===== src/rtl/led_pkg.sv =====
// Shared mode encodings, FSM state constants and start-state helpers for the LED breather.
package led_pkg;

    localparam logic [1:0] MODE_OFF     = 2'b00;
    localparam logic [1:0] MODE_ON      = 2'b01;
    localparam logic [1:0] MODE_BLINK   = 2'b10;
    localparam logic [1:0] MODE_BREATHE = 2'b11;

    typedef logic [2:0] state_t;

    localparam state_t ST_IDLE    = 3'd0;
    localparam state_t ST_RAMP_UP = 3'd1;
    localparam state_t ST_HOLD_HI = 3'd2;
    localparam state_t ST_RAMP_DN = 3'd3;
    localparam state_t ST_HOLD_LO = 3'd4;

    function automatic state_t start_state(input logic [1:0] m);
        state_t s;
        case (m)
            MODE_BLINK:   s = ST_HOLD_HI;
            MODE_BREATHE: s = ST_RAMP_UP;
            default:      s = ST_IDLE;
        endcase
        return s;
    endfunction

    // ON and BLINK both begin at full brightness; OFF and BREATHE begin dark.
    function automatic logic start_at_max(input logic [1:0] m);
        return (m == MODE_ON) || (m == MODE_BLINK);
    endfunction

endpackage


===== src/rtl/led_pwm.sv =====
// Free-running PWM counter and comparator producing the registered LED drive.
module led_pwm #(
    parameter int unsigned PWM_BITS = 8
) (
    input  logic                clk,
    input  logic                rst_n,
    input  logic                en,
    input  logic [PWM_BITS-1:0] level,
    output logic                led
);

    localparam logic [PWM_BITS-1:0] LEVEL_MAX = '1;

    logic [PWM_BITS-1:0] pwm_cnt_q;
    logic                led_q;
    logic                led_d;

    // Full scale forces a solid on, otherwise the top count would leave one dark slot.
    always_comb begin
        led_d = (level == LEVEL_MAX) ? 1'b1 : (pwm_cnt_q < level);
    end

    always_ff @(posedge clk or negedge rst_n) begin
        if (!rst_n) begin
            pwm_cnt_q <= '0;
            led_q     <= 1'b0;
        end else if (en) begin
            pwm_cnt_q <= pwm_cnt_q + PWM_BITS'(1);
            led_q     <= led_d;
        end
    end

    assign led = led_q;

endmodule


===== src/rtl/led_breather.sv =====
// LED stage: prescaled brightness FSM (off/on/blink/breathe) feeding a PWM driver.
module led_breather
    import led_pkg::*;
#(
    parameter int unsigned PWM_BITS   = 8,
    parameter int unsigned STEP_DIV   = 65536,
    parameter int unsigned STEP       = 1,
    parameter int unsigned HOLD_TICKS = 16
) (
    input  logic                clk,
    input  logic                rst_n,
    input  logic                enable,
    input  logic [1:0]          mode,
    output logic                led,
    output logic [PWM_BITS-1:0] level,
    output logic                cycle_done
);

    localparam int unsigned PRE_W  = $clog2(STEP_DIV);
    localparam int unsigned HOLD_W = $clog2(HOLD_TICKS + 1);

    localparam logic [PRE_W-1:0]    PRE_LAST  = PRE_W'(STEP_DIV - 1);
    localparam logic [HOLD_W-1:0]   HOLD_LAST = HOLD_W'(HOLD_TICKS - 1);
    localparam logic [PWM_BITS-1:0] LEVEL_MAX = '1;
    localparam logic [PWM_BITS:0]   MAX_EXT   = {1'b0, LEVEL_MAX};
    localparam logic [PWM_BITS:0]   STEP_EXT  = (PWM_BITS + 1)'(STEP);

    logic [PRE_W-1:0]    presc_q, presc_d;
    logic [HOLD_W-1:0]   hold_q, hold_d;
    state_t              state_q, state_d;
    logic [PWM_BITS-1:0] level_q, level_d;
    logic [1:0]          mode_q, mode_d;
    logic                started_q, started_d;
    logic                cycle_done_q, cycle_done_d;

    logic                tick;
    logic                hold_done;
    logic [PWM_BITS:0]   up_sum;

    assign tick      = (presc_q == PRE_LAST);
    assign hold_done = (hold_q == HOLD_LAST);
    assign up_sum    = {1'b0, level_q} + STEP_EXT;

    always_comb begin
        presc_d      = presc_q;
        hold_d       = hold_q;
        state_d      = state_q;
        level_d      = level_q;
        mode_d       = mode_q;
        started_d    = started_q;
        cycle_done_d = cycle_done_q;

        if (enable) begin
            cycle_done_d = 1'b0;
            mode_d       = mode;
            started_d    = 1'b1;

            // First cycle after reset is treated as a mode change so we restart cleanly.
            if (!started_q || (mode != mode_q)) begin
                presc_d = '0;
                hold_d  = '0;
                state_d = start_state(mode);
                level_d = start_at_max(mode) ? LEVEL_MAX : '0;
            end else begin
                presc_d = tick ? '0 : presc_q + PRE_W'(1);

                if (tick) begin
                    case (state_q)
                        ST_RAMP_UP: begin
                            if (up_sum >= MAX_EXT) begin
                                level_d = LEVEL_MAX;
                                state_d = ST_HOLD_HI;
                            end else begin
                                level_d = up_sum[PWM_BITS-1:0];
                            end
                        end

                        ST_HOLD_HI: begin
                            if (hold_done) begin
                                hold_d = '0;
                                if (mode_q == MODE_BLINK) begin
                                    state_d = ST_HOLD_LO;
                                    level_d = '0;
                                end else begin
                                    state_d = ST_RAMP_DN;
                                end
                            end else begin
                                hold_d = hold_q + HOLD_W'(1);
                            end
                        end

                        ST_RAMP_DN: begin
                            if ({1'b0, level_q} <= STEP_EXT) begin
                                level_d = '0;
                                state_d = ST_HOLD_LO;
                            end else begin
                                level_d = level_q - PWM_BITS'(STEP);
                            end
                        end

                        ST_HOLD_LO: begin
                            if (hold_done) begin
                                hold_d       = '0;
                                cycle_done_d = 1'b1;
                                if (mode_q == MODE_BLINK) begin
                                    state_d = ST_HOLD_HI;
                                    level_d = LEVEL_MAX;
                                end else begin
                                    state_d = ST_RAMP_UP;
                                end
                            end else begin
                                hold_d = hold_q + HOLD_W'(1);
                            end
                        end

                        default: begin
                            state_d = ST_IDLE;
                        end
                    endcase
                end
            end
        end
    end

    always_ff @(posedge clk or negedge rst_n) begin
        if (!rst_n) begin
            presc_q      <= '0;
            hold_q       <= '0;
            state_q      <= ST_IDLE;
            level_q      <= '0;
            mode_q       <= MODE_OFF;
            started_q    <= 1'b0;
            cycle_done_q <= 1'b0;
        end else begin
            presc_q      <= presc_d;
            hold_q       <= hold_d;
            state_q      <= state_d;
            level_q      <= level_d;
            mode_q       <= mode_d;
            started_q    <= started_d;
            cycle_done_q <= cycle_done_d;
        end
    end

    led_pwm #(
        .PWM_BITS(PWM_BITS)
    ) u_pwm (
        .clk  (clk),
        .rst_n(rst_n),
        .en   (enable),
        .level(level_q),
        .led  (led)
    );

    assign level      = level_q;
    assign cycle_done = cycle_done_q;

endmodule


===== config.mk =====
export PLATFORM = ihp-sg13g2
export DESIGN_NAME = led_breather
export DESIGN_NICKNAME = d
export VERILOG_FILES = /design/src/rtl/led_pkg.sv /design/src/rtl/led_pwm.sv /design/src/rtl/led_breather.sv
export SDC_FILE = /design/constraint.sdc
export NUM_CORES = 1
export LEC_CHECK = 0
export BUFFER_PORTS_ARGS = -buffer_cell sg13g2_buf_4
export CAP_MARGIN = 20
export CORE_ASPECT_RATIO = 1.2
export CORE_MARGIN = 17
export CORE_UTILIZATION = 60
export CTS_CLUSTER_DIAMETER = 30
export DETAILED_ROUTE_END_ITERATION = 8
export PLACE_DENSITY = 0.8
export SYNTH_ARGS = -nofsm -noshare
export SYNTH_HDL_FRONTEND = slang
export SYNTH_HIERARCHICAL = 1
export SYNTH_SLANG_ARGS = --single-unit

===== constraint.sdc =====
create_clock -name clk -period 2.1 [get_ports clk]
set_clock_uncertainty 0.15 [all_clocks]
set_input_delay 0.315 -clock clk [delete_from_list [all_inputs] [get_ports clk]]
set_output_delay 0.315 -clock clk [all_outputs]
set_load 0.05 [all_outputs]

==> flow_summary.ini, run 1 <==
[grt]
grt.overflow.total = 0
track_usage = 0.0805
grt_max_degree = 9
grt_pass1_wl_um = 14600
antenna_found_initial = 0
grt_pass1_vias = 2437

[yosys]
syn_inst = 329
synth_fp_nets = 334
synth_top_area_frac = 0.436
synth_top_cell_by_area = dfrbpq_1
ys_seq_area_frac = 0.436
synth_area_leaders = dfrbpq_1, o21ai_1, nand3_1
avgSynthCellArea_um2 = 15.4
yosysMostFrequentCell = o21ai_1
yosys_most_used_dff = dfrbpq_1
syn-cell-area_um2 = 5050
synthTopCellsByCount = o21ai_1, dfrbpq_1, nand2_1, nand3_1, a21oi_1
synth_seq_cells = 45
yosysWarnings = 4
synth_cell_types = 32

[power_and_ir_drop]
p_leak_nw = 187
swShare = 0.292
vdd_drop_max_mv = 3.70
power.share.clock = 0.137
power.share.sequential = 0.569
powerDensity_nw_per_um2 = 468
p_switching_mw = 0.745
p_comb_frac = 0.294
internal-power_mw = 1.81

[critical_path]
end_kind = flop
rrSetupSlack_ns = 0.39
path_class = flop to flop
path_max_fanout = 8
critical_path_required_ns = 2.05
cp.arrival_ns = 1.66
cp-start-kind = flop

[sta]
fin_crit_sh = 0.814
slew_viol_final = 0
hold-worst-slack_ns = 0.106
tightest_slew_ns = 0.352
rsz0062_at_grt = no
slew-limit-headroom = 0.860
setup_violations = 0
clock.fmax_ghz = 0.585
hold_viol_final = 0
worst_slack_ns = 0.391
setup_tns_ns = 0
post-route-min-period_ns = 1.71
drv_fanout = 0

[cts]
numCtsBuffers = 9
h-tree-depth = 3
hold_buffers = 0
cts_max_path_buffers = 2
clock_sinks = 45
path_clk_slew_ns = 0.05
cts_tree = built
postCtsSetupRepairBufs = 0
clk_latency_ns = 0.23
post_cts_resized = 0
root_buffer = buf_4

[placement]
placed_cells = 360
port_buffers = 14
dp_hpwl_um = 6520
dp_slack_ns = 0.430
globalplace.congestion = 0.442

[die]
n_tap_cell = 0
fp.coreArea_um2 = 8160
ioPinCount = 15
fp-row-count = 26
fp.dieArea_um2 = 15800
initial_core_util = 0.619
die_x_um = 118
die_h_um = 135

[routing]
postRouteAntennaNets = 0
first_pass_iters = 4
drt_iter0_drc = 246
metal2_length_um = 4850
avgRoutedWirePerCell_um = 23.2
vias = 2501
routed_wl_um = 8640
drcViolationCount = 0
avgViaCountPerCell = 6.72
dr_wl_metal3_um = 3490
wl_metal4_um = 303

[finish]
area_growth_pct = 8.19
final_core_util = 0.670
n_antenna_cell = 0
nFillCells = 444
fin_nets = 376
multi_input_area_um2 = 2630
final_cells = 372
drive_gt1_frac = 0.0806
seqCellArea_um2 = 2200

[outcome]
status = complete, no violations

[run]
maxCapViolations = 0

[hold_path]
min_path_type = input port to flop
-- metal layers --
layer   part of all wire  GRT usage
Metal5                 0          0
Metal4             0.035          0
Metal3              0.40      0.111
Metal2              0.56      0.227
-- cells in the final DEF, fill, tap and decap left out --
cell type,netlist,routed
o21ai_1,48,48
dfrbpq_1,45,45
buf_1,6,30
nand3_1,25,25
nand2_1,25,25
buf_4,6,23
a21oi_1,22,22
inv_1,12,15
nand2b_1,14,14
nor2b_1,13,13
nor2_1,13,13
nor3_1,11,11
a21o_1,11,11
xnor2_1,10,10
mux2_1,10,10
nand4_1,9,9
and2_1,7,7
a22oi_1,7,7
and3_1,5,5
nor4_1,5,5
xor2_1,5,5
or2_1,4,4
a221oi_1,4,4
nand3b_1,3,3
and4_2,2,2
nand2b_2,1,1
nor4_2,1,1
or4_1,1,1
or2_2,1,1
nor2_2,1,1
and3_2,1,1
-- final cells by class --
class                   instances  share of cell area
repair buffers                 44              0.0770
flip-flops and latches         45               0.403
clock buffers                   9              0.0239
inverters                      12              0.0120
multi-input cells             259               0.481
clock inverters                 3             0.00299
-- cell families after synthesis --
logic type | count (synthesis) | share of synthesized area
flip-flops | 45 | 0.436
XOR/XNOR | 15 | 0.0431
AO/OA/AOI/OAI | 92 | 0.180
AND/OR/NAND/NOR | 142 | 0.261
buffers and inverters | 25 | 0.0435
multiplexers | 10 | 0.0359
-- metrics by stage --
step           area, µm²  total power [mW]
6_report            5460              2.55
5_1_grt             5460              2.69
4_1_cts             5460              2.56
3_5_place_dp        5320              2.21
3_3_place_gp        5320              2.19
2_1_floorplan       5050              1.99
-- worst max-delay path: stages (launching register included) --
cell,delay (ns)
dfrbpq_1,0.19
buf_1,0.12
nand2b_2,0.19
a21oi_1,0.20
a22oi_1,0.12
a22oi_1,0.30
buf_1,0.18
o21ai_1,0.08
o21ai_1,0.05
-- flip-flops by register name, summed over array words and instances, names as in the netlist --
| name | flops |
|---|---|
| u_pwm/led | 1 |
| hold_q | 5 |
| presc_q | 16 |
| state_q | 3 |
| cycle_done | 1 |
| started_q | 1 |
| level | 8 |
| u_pwm/pwm_cnt_q | 8 |
| mode_q | 2 |
-- power by group through the flow --
stage | Combinational (mW) | Clock (mW) | Sequential [mW]
global route | 0.825 | 0.392 | 1.47
global placement | 0.731 | 0 | 1.46
floorplan | 0.441 | 0 | 1.55
CTS | 0.749 | 0.359 | 1.45
finish | 0.751 | 0.350 | 1.45
detailed placement | 0.745 | 0 | 1.47
-- path summary, 6_finish.rpt --
| path | cells after the start | endpoint | start |
|---|---|---|---|
| setup / recovery | 8 | level[2]$_DFFE_PN0P_ | state_q[2]$_DFFE_PN0P_ |
| hold / removal | 2 | u_pwm/pwm_cnt_q[0]$_DFFE_PN0P_ | enable |
| setup reg to reg | 8 | level[2]$_DFFE_PN0P_ | state_q[2]$_DFFE_PN0P_ |
| hold reg to reg | 1 | hold_q[4]$_DFFE_PN0P_ | hold_q[4]$_DFFE_PN0P_ |
| max in group asynchronous | 3 | u_pwm/pwm_cnt_q[7]$_DFFE_PN0P_ | rst_n |
| min in group asynchronous | 1 | hold_q[1]$_DFFE_PN0P_ | rst_n |
No activity file was read; power rests on OpenSTA's default activity.
==> run 2: changes to the inputs <==
--- a/config.mk
+++ b/config.mk
@@ -5,6 +5,7 @@
 export SDC_FILE = /design/constraint.sdc
 export NUM_CORES = 1
 export LEC_CHECK = 0
+export ABC_AREA = 1
 export BUFFER_PORTS_ARGS = -buffer_cell sg13g2_buf_4
 export CAP_MARGIN = 20
 export CORE_ASPECT_RATIO = 1.2
@@ -12,7 +13,7 @@
 export CORE_UTILIZATION = 60
 export CTS_CLUSTER_DIAMETER = 30
 export DETAILED_ROUTE_END_ITERATION = 8
-export PLACE_DENSITY = 0.8
+export PLACE_DENSITY = 0.81
 export SYNTH_ARGS = -nofsm -noshare
 export SYNTH_HDL_FRONTEND = slang
 export SYNTH_HIERARCHICAL = 1
==> constraint.sdc (replaced) <==
create_clock -name clk -period 1.75 [get_ports clk]
set_clock_uncertainty 0.15 [all_clocks]
set_input_delay 0.2625 -clock clk [delete_from_list [all_inputs] [get_ports clk]]
set_output_delay 0.2625 -clock clk [all_outputs]
set_load 0.05 [all_outputs]
==> flow_summary.ini, run 2 <==
[power_and_ir_drop]
p_total_mw = 3.47
vdd_drop_max_mv = 5.04
powerDensity_nw_per_um2 = 613
p_leak_nw = 184

[sta]
fin_crit_sh = 0.992
slew_viol_final = 0
worst_slack_ns = 0.0142
clock.fmax_ghz = 0.576
setup_violations = 0
tightest_slew_ns = 0.330
slew-limit-headroom = 0.868
hold_viol_final = 0
drv_fanout = 0
post-route-min-period_ns = 1.74
rsz0062_at_grt = yes
setup_tns_ns = 0
hold-worst-slack_ns = 0.0685

[routing]
routed_wl_um = 8480
drt_iter0_drc = 210
vias = 2607
dr_wl_metal3_um = 3420
wl_metal4_um = 436
avgRoutedWirePerCell_um = 19.2
first_pass_iters = 4
postRouteAntennaNets = 0
metal2_length_um = 4620
avgViaCountPerCell = 5.90
drcViolationCount = 0

[placement]
port_buffers = 14
dp_hpwl_um = 6610
dp_slack_ns = 0.0264
globalplace.congestion = 0.454

[yosys]
avgSynthCellArea_um2 = 13.3
synth_top_area_frac = 0.439
synth_fp_nets = 382
yosys_most_used_dff = dfrbpq_1
yosysMostFrequentCell = nand2_1
syn-cell-area_um2 = 5020
synth_top_cell_by_area = dfrbpq_1
synth_seq_cells = 45
synth_cell_types = 27
synth_area_leaders = dfrbpq_1, nand2_1, o21ai_1
ys_seq_area_frac = 0.439
synthTopCellsByCount = nand2_1, inv_1, dfrbpq_1, nor2_1, o21ai_1
yosysWarnings = 4
syn_inst = 377

[cts]
root_buffer = buf_4
cts_tree = built
clk_latency_ns = 0.23
numCtsBuffers = 9
clock_sinks = 45
h-tree-depth = 3
cts_max_path_buffers = 2
path_clk_slew_ns = 0.04

[grt]
grt_max_degree = 9
track_usage = 0.0788
antenna_found_initial = 0
grt_pass1_vias = 2501
grt.overflow.total = 0
grt_pass1_wl_um = 14200

[finish]
final_core_util = 0.694
fin_nets = 446
final_cell_mix = nand2_1, inv_1, buf_1, dfrbpq_1, o21ai_1
largest_reg_flops = 16
layout_commonest_cell = nand2_1
largest_register = presc_q
n_antenna_cell = 0
drive_gt1_frac = 0.131
nFillCells = 413
area_growth_pct = 12.9

[die]
fp-row-count = 26
ioPinCount = 15
n_tap_cell = 0
fp.coreArea_um2 = 8160
die_h_um = 134
die_x_um = 117
fp.dieArea_um2 = 15800
initial_core_util = 0.615

[run]
maxCapViolations = 0

[critical_path]
critical_path_required_ns = 1.71
cp-start-kind = flop
cp.arrival_ns = 1.70
path_class = flop to flop
end_kind = flop
path_max_fanout = 6
rrSetupSlack_ns = 0.01

[hold_path]
min_path_type = input port to flop

[outcome]
status = complete, no violations
## run 2: metal layers
metal,up-vias,GRT usage,share of wire
Metal1,1393,-,-
Metal2,1143,0.220,0.54
Metal3,71,0.109,0.40
Metal4,0,0.00215,0.051
Metal5,-,0,0
## run 2: worst paths after layout
| check | startpoint | depth (start not counted) | to |
|---|---|---|---|
| min reg2reg | hold_q[4]$_DFFE_PN0P_ | 2 | hold_q[4]$_DFFE_PN0P_ |
| max reg2reg | presc_q[4]$_DFFE_PN0P_ | 12 | state_q[1]$_DFFE_PN0P_ |
| max in group asynchronous | rst_n | 3 | presc_q[13]$_DFFE_PN0P_ |
| min in group asynchronous | rst_n | 1 | cycle_done$_DFFE_PN0P_ |
| max | presc_q[4]$_DFFE_PN0P_ | 12 | state_q[1]$_DFFE_PN0P_ |
| min | mode[0] | 3 | mode_q[0]$_DFFE_PN0P_ |
## run 2: where the power goes
part / internal [mW] / switching [mW]
clock: 0.194 / 0.216
sequential: 1.71 / 0.167
combinational: 0.457 / 0.727
total: 2.36 / 1.11
## run 2: repair_timing
action / CTS / global route
hold buffers: 0 / 0
endpoints found under the setup margin: 0 / 16
resized for setup: 0 / 13
setup buffers: 0 / 9
endpoints found under the hold margin: 0 / 0
## run 2: area by class of cell
| type | instances | area [µm²] | area share |
|---|---|---|---|
| multi-input combinational | 274 | 2460 | 0.434 |
| sequential | 45 | 2210 | 0.390 |
| timing repair buffer | 61 | 572 | 0.101 |
| inverter | 50 | 276 | 0.0487 |
| clock buffer | 9 | 131 | 0.0231 |
| clock inverter | 3 | 16.3 | 0.00288 |
## run 2: critical path: stages, from the launching register on
cell and delay, ns:
dfrbpq_2 0.19, nand2_2 0.07, nor2b_2 0.05, nand4_1 0.17, nor3_2 0.13, nand4_1 0.17, nor3_2 0.13, nand3_1 0.14
nand2_2 0.09, buf_8 0.09, nand3_1 0.12, nand2_1 0.07, nand2_1 0.05
## run 2: kinds of logic (layout without fill, tap and decap cells)
family / Yosys count / in the layout / synth area share
and+or+nand+nor: 203 / 203 / 0.344
AOI/OAI and AO/OA: 59 / 59 / 0.108
buffers and inverters: 58 / 123 / 0.0741
DFF: 45 / 45 / 0.439
xor gates and xnor gates: 12 / 12 / 0.0347
## run 2: through the flow
| step | cell area, µm² | std cells |
|---|---|---|
| final | 5670 | 442 |
| after global routing | 5670 | 442 |
| after CTS | 5560 | 434 |
| after detailed placement | 5410 | 422 |
| after global placement | 5410 | 422 |
| after floorplan | 5020 | 377 |
==> run 3: changes to the inputs <==
--- a/config.mk
+++ b/config.mk
@@ -11,6 +11,7 @@
 export CORE_ASPECT_RATIO = 1.2
 export CORE_MARGIN = 17
 export CORE_UTILIZATION = 60
+export CTS_BUF_LIST = sg13g2_buf_16
 export CTS_CLUSTER_DIAMETER = 30
 export DETAILED_ROUTE_END_ITERATION = 8
 export PLACE_DENSITY = 0.81
==> flow_summary.ini, run 3 (same netlist as run 2, synthesis figures left out) <==
[cts]
clock_sinks = 45
path_clk_slew_ns = 0.02
h-tree-depth = 3
root_buffer = buf_16
clk_latency_ns = 0.16
cts_tree = built
cts_max_path_buffers = 2
numCtsBuffers = 9

[sta]
setup_tns_ns = 0
clock.fmax_ghz = 0.585
hold_viol_final = 0
slew-limit-headroom = 0.867
post-route-min-period_ns = 1.71
slew_viol_final = 0
setup_violations = 0
fin_crit_sh = 0.977
hold-worst-slack_ns = 0.123
tightest_slew_ns = 0.332
drv_fanout = 0
rsz0062_at_grt = yes

[placement]
dp_hpwl_um = 6610
port_buffers = 14
globalplace.congestion = 0.454

[routing]
routed_wl_um = 8710
dr_wl_metal3_um = 3410
metal2_length_um = 4760
wl_metal4_um = 526
avgRoutedWirePerCell_um = 19.7
postRouteAntennaNets = 0
first_pass_iters = 4
avgViaCountPerCell = 5.89
drt_iter0_drc = 147
vias = 2608
drcViolationCount = 0

[finish]
layout_commonest_cell = nand2_1
drive_gt1_frac = 0.122
nFillCells = 384
final_cell_mix = nand2_1, inv_1, buf_1, dfrbpq_1
fin_nets = 447
area_growth_pct = 18.6
final_core_util = 0.729
largest_reg_flops = 16
largest_register = presc_q
n_antenna_cell = 0

[grt]
grt_max_degree = 9
grt_pass1_wl_um = 14900
grt_pass1_vias = 2596
track_usage = 0.0819
grt.overflow.total = 0
antenna_found_initial = 0

[die]
fp.coreArea_um2 = 8160
n_tap_cell = 0
initial_core_util = 0.615
fp-row-count = 26
die_x_um = 117
die_h_um = 134
ioPinCount = 15
fp.dieArea_um2 = 15800

[power_and_ir_drop]
powerDensity_nw_per_um2 = 696
power.share.sequential = 0.456
vdd_drop_max_mv = 11.3
p_leak_nw = 177
swShare = 0.293
p_switching_mw = 1.22
power.share.clock = 0.254
p_comb_frac = 0.290
internal-power_mw = 2.93

[critical_path]
path_max_fanout = 6
end_kind = flop
critical_path_required_ns = 1.64
cp-start-kind = flop
rr_startpoint = presc_q[3]$_DFFE_PN0P_
path_class = flop to flop
cp.arrival_ns = 1.60
crit_path_start = presc_q[3]$_DFFE_PN0P_

[hold_path]
min_path_type = flop to flop
min_from = hold_q[4]$_DFFE_PN0P_

[outcome]
status = complete, no violations

[run]
maxCapViolations = 0
[run 3: final timing paths]
| path | end | slack [ns] | cells past startpoint |
|---|---|---|---|
| setup / recovery | state_q[2]$_DFFE_PN0P_ | 0.04 | 12 |
| hold reg to reg | hold_q[4]$_DFFE_PN0P_ | 0.12 | 2 |
| setup reg to reg | state_q[2]$_DFFE_PN0P_ | 0.04 | 12 |
| max in group asynchronous | u_pwm/pwm_cnt_q[5]$_DFFE_PN0P_ | 0.83 | 3 |
| hold / removal | hold_q[4]$_DFFE_PN0P_ | 0.12 | 2 |
| min in group asynchronous | cycle_done$_DFFE_PN0P_ | 0.15 | 1 |
[run 3: power by group through the flow]
stage | logic, mW | clock network (mW) | registers, mW
2_1_floorplan | 0.666 | 0 | 2.04
3_3_place_gp | 1.14 | 0 | 1.89
3_5_place_dp | 1.17 | 0 | 1.90
4_1_cts | 1.19 | 1.07 | 1.89
5_1_grt | 1.33 | 1.11 | 1.92
6_report | 1.20 | 1.05 | 1.89
[run 3: final cells by class]
type | instances | area (µm²) | area share
clock buffer | 9 | 408 | 0.0686
clock inverter | 3 | 16.3 | 0.00274
inverter | 50 | 274 | 0.0460
multi-input combinational | 274 | 2450 | 0.411
sequential | 45 | 2210 | 0.371
timing repair buffer | 62 | 595 | 0.100
[run 3: metal layers]
metal | share of wire | vias up | GRT usage
Metal1 | - | 1396 | -
Metal2 | 0.55 | 1139 | 0.229
Metal3 | 0.39 | 70 | 0.112
Metal4 | 0.060 | 3 | 0.00430
Metal5 | 0.0024 | - | 0
[run 3: through the flow]
step | instance area, µm² | cells | worst slack, ns | power [mW]
after CTS | 5890 | 442 | 0.00363 | 4.15
final | 5950 | 443 | 0.0397 | 4.14
after detailed placement | 5410 | 422 | 0.0264 | 3.07
after global routing | 5950 | 443 | -0.131 | 4.36
after floorplan | 5020 | 377 | 0.00752 | 2.71
after global placement | 5410 | 422 | 0.107 | 3.03
[run 3: timing repair]
item	in CTS	in global routing
pin swaps	3	11
setup buffers	8	3
gates resized for setup	0	11
endpoints found under the setup margin	1	18
hold buffers	0	0
[run 3: critical path, cell delays in order (launching register included)]
cell and delay (ns):
dfrbpq_2 0.19, nand2_2 0.07, nor2b_2 0.05, nand4_1 0.16
nor3_2 0.13, nand4_1 0.15, nor3_2 0.12, nand3_1 0.14
nand2_2 0.10, buf_8 0.09, nand3_1 0.12, nand2_1 0.07
nand2_1 0.05
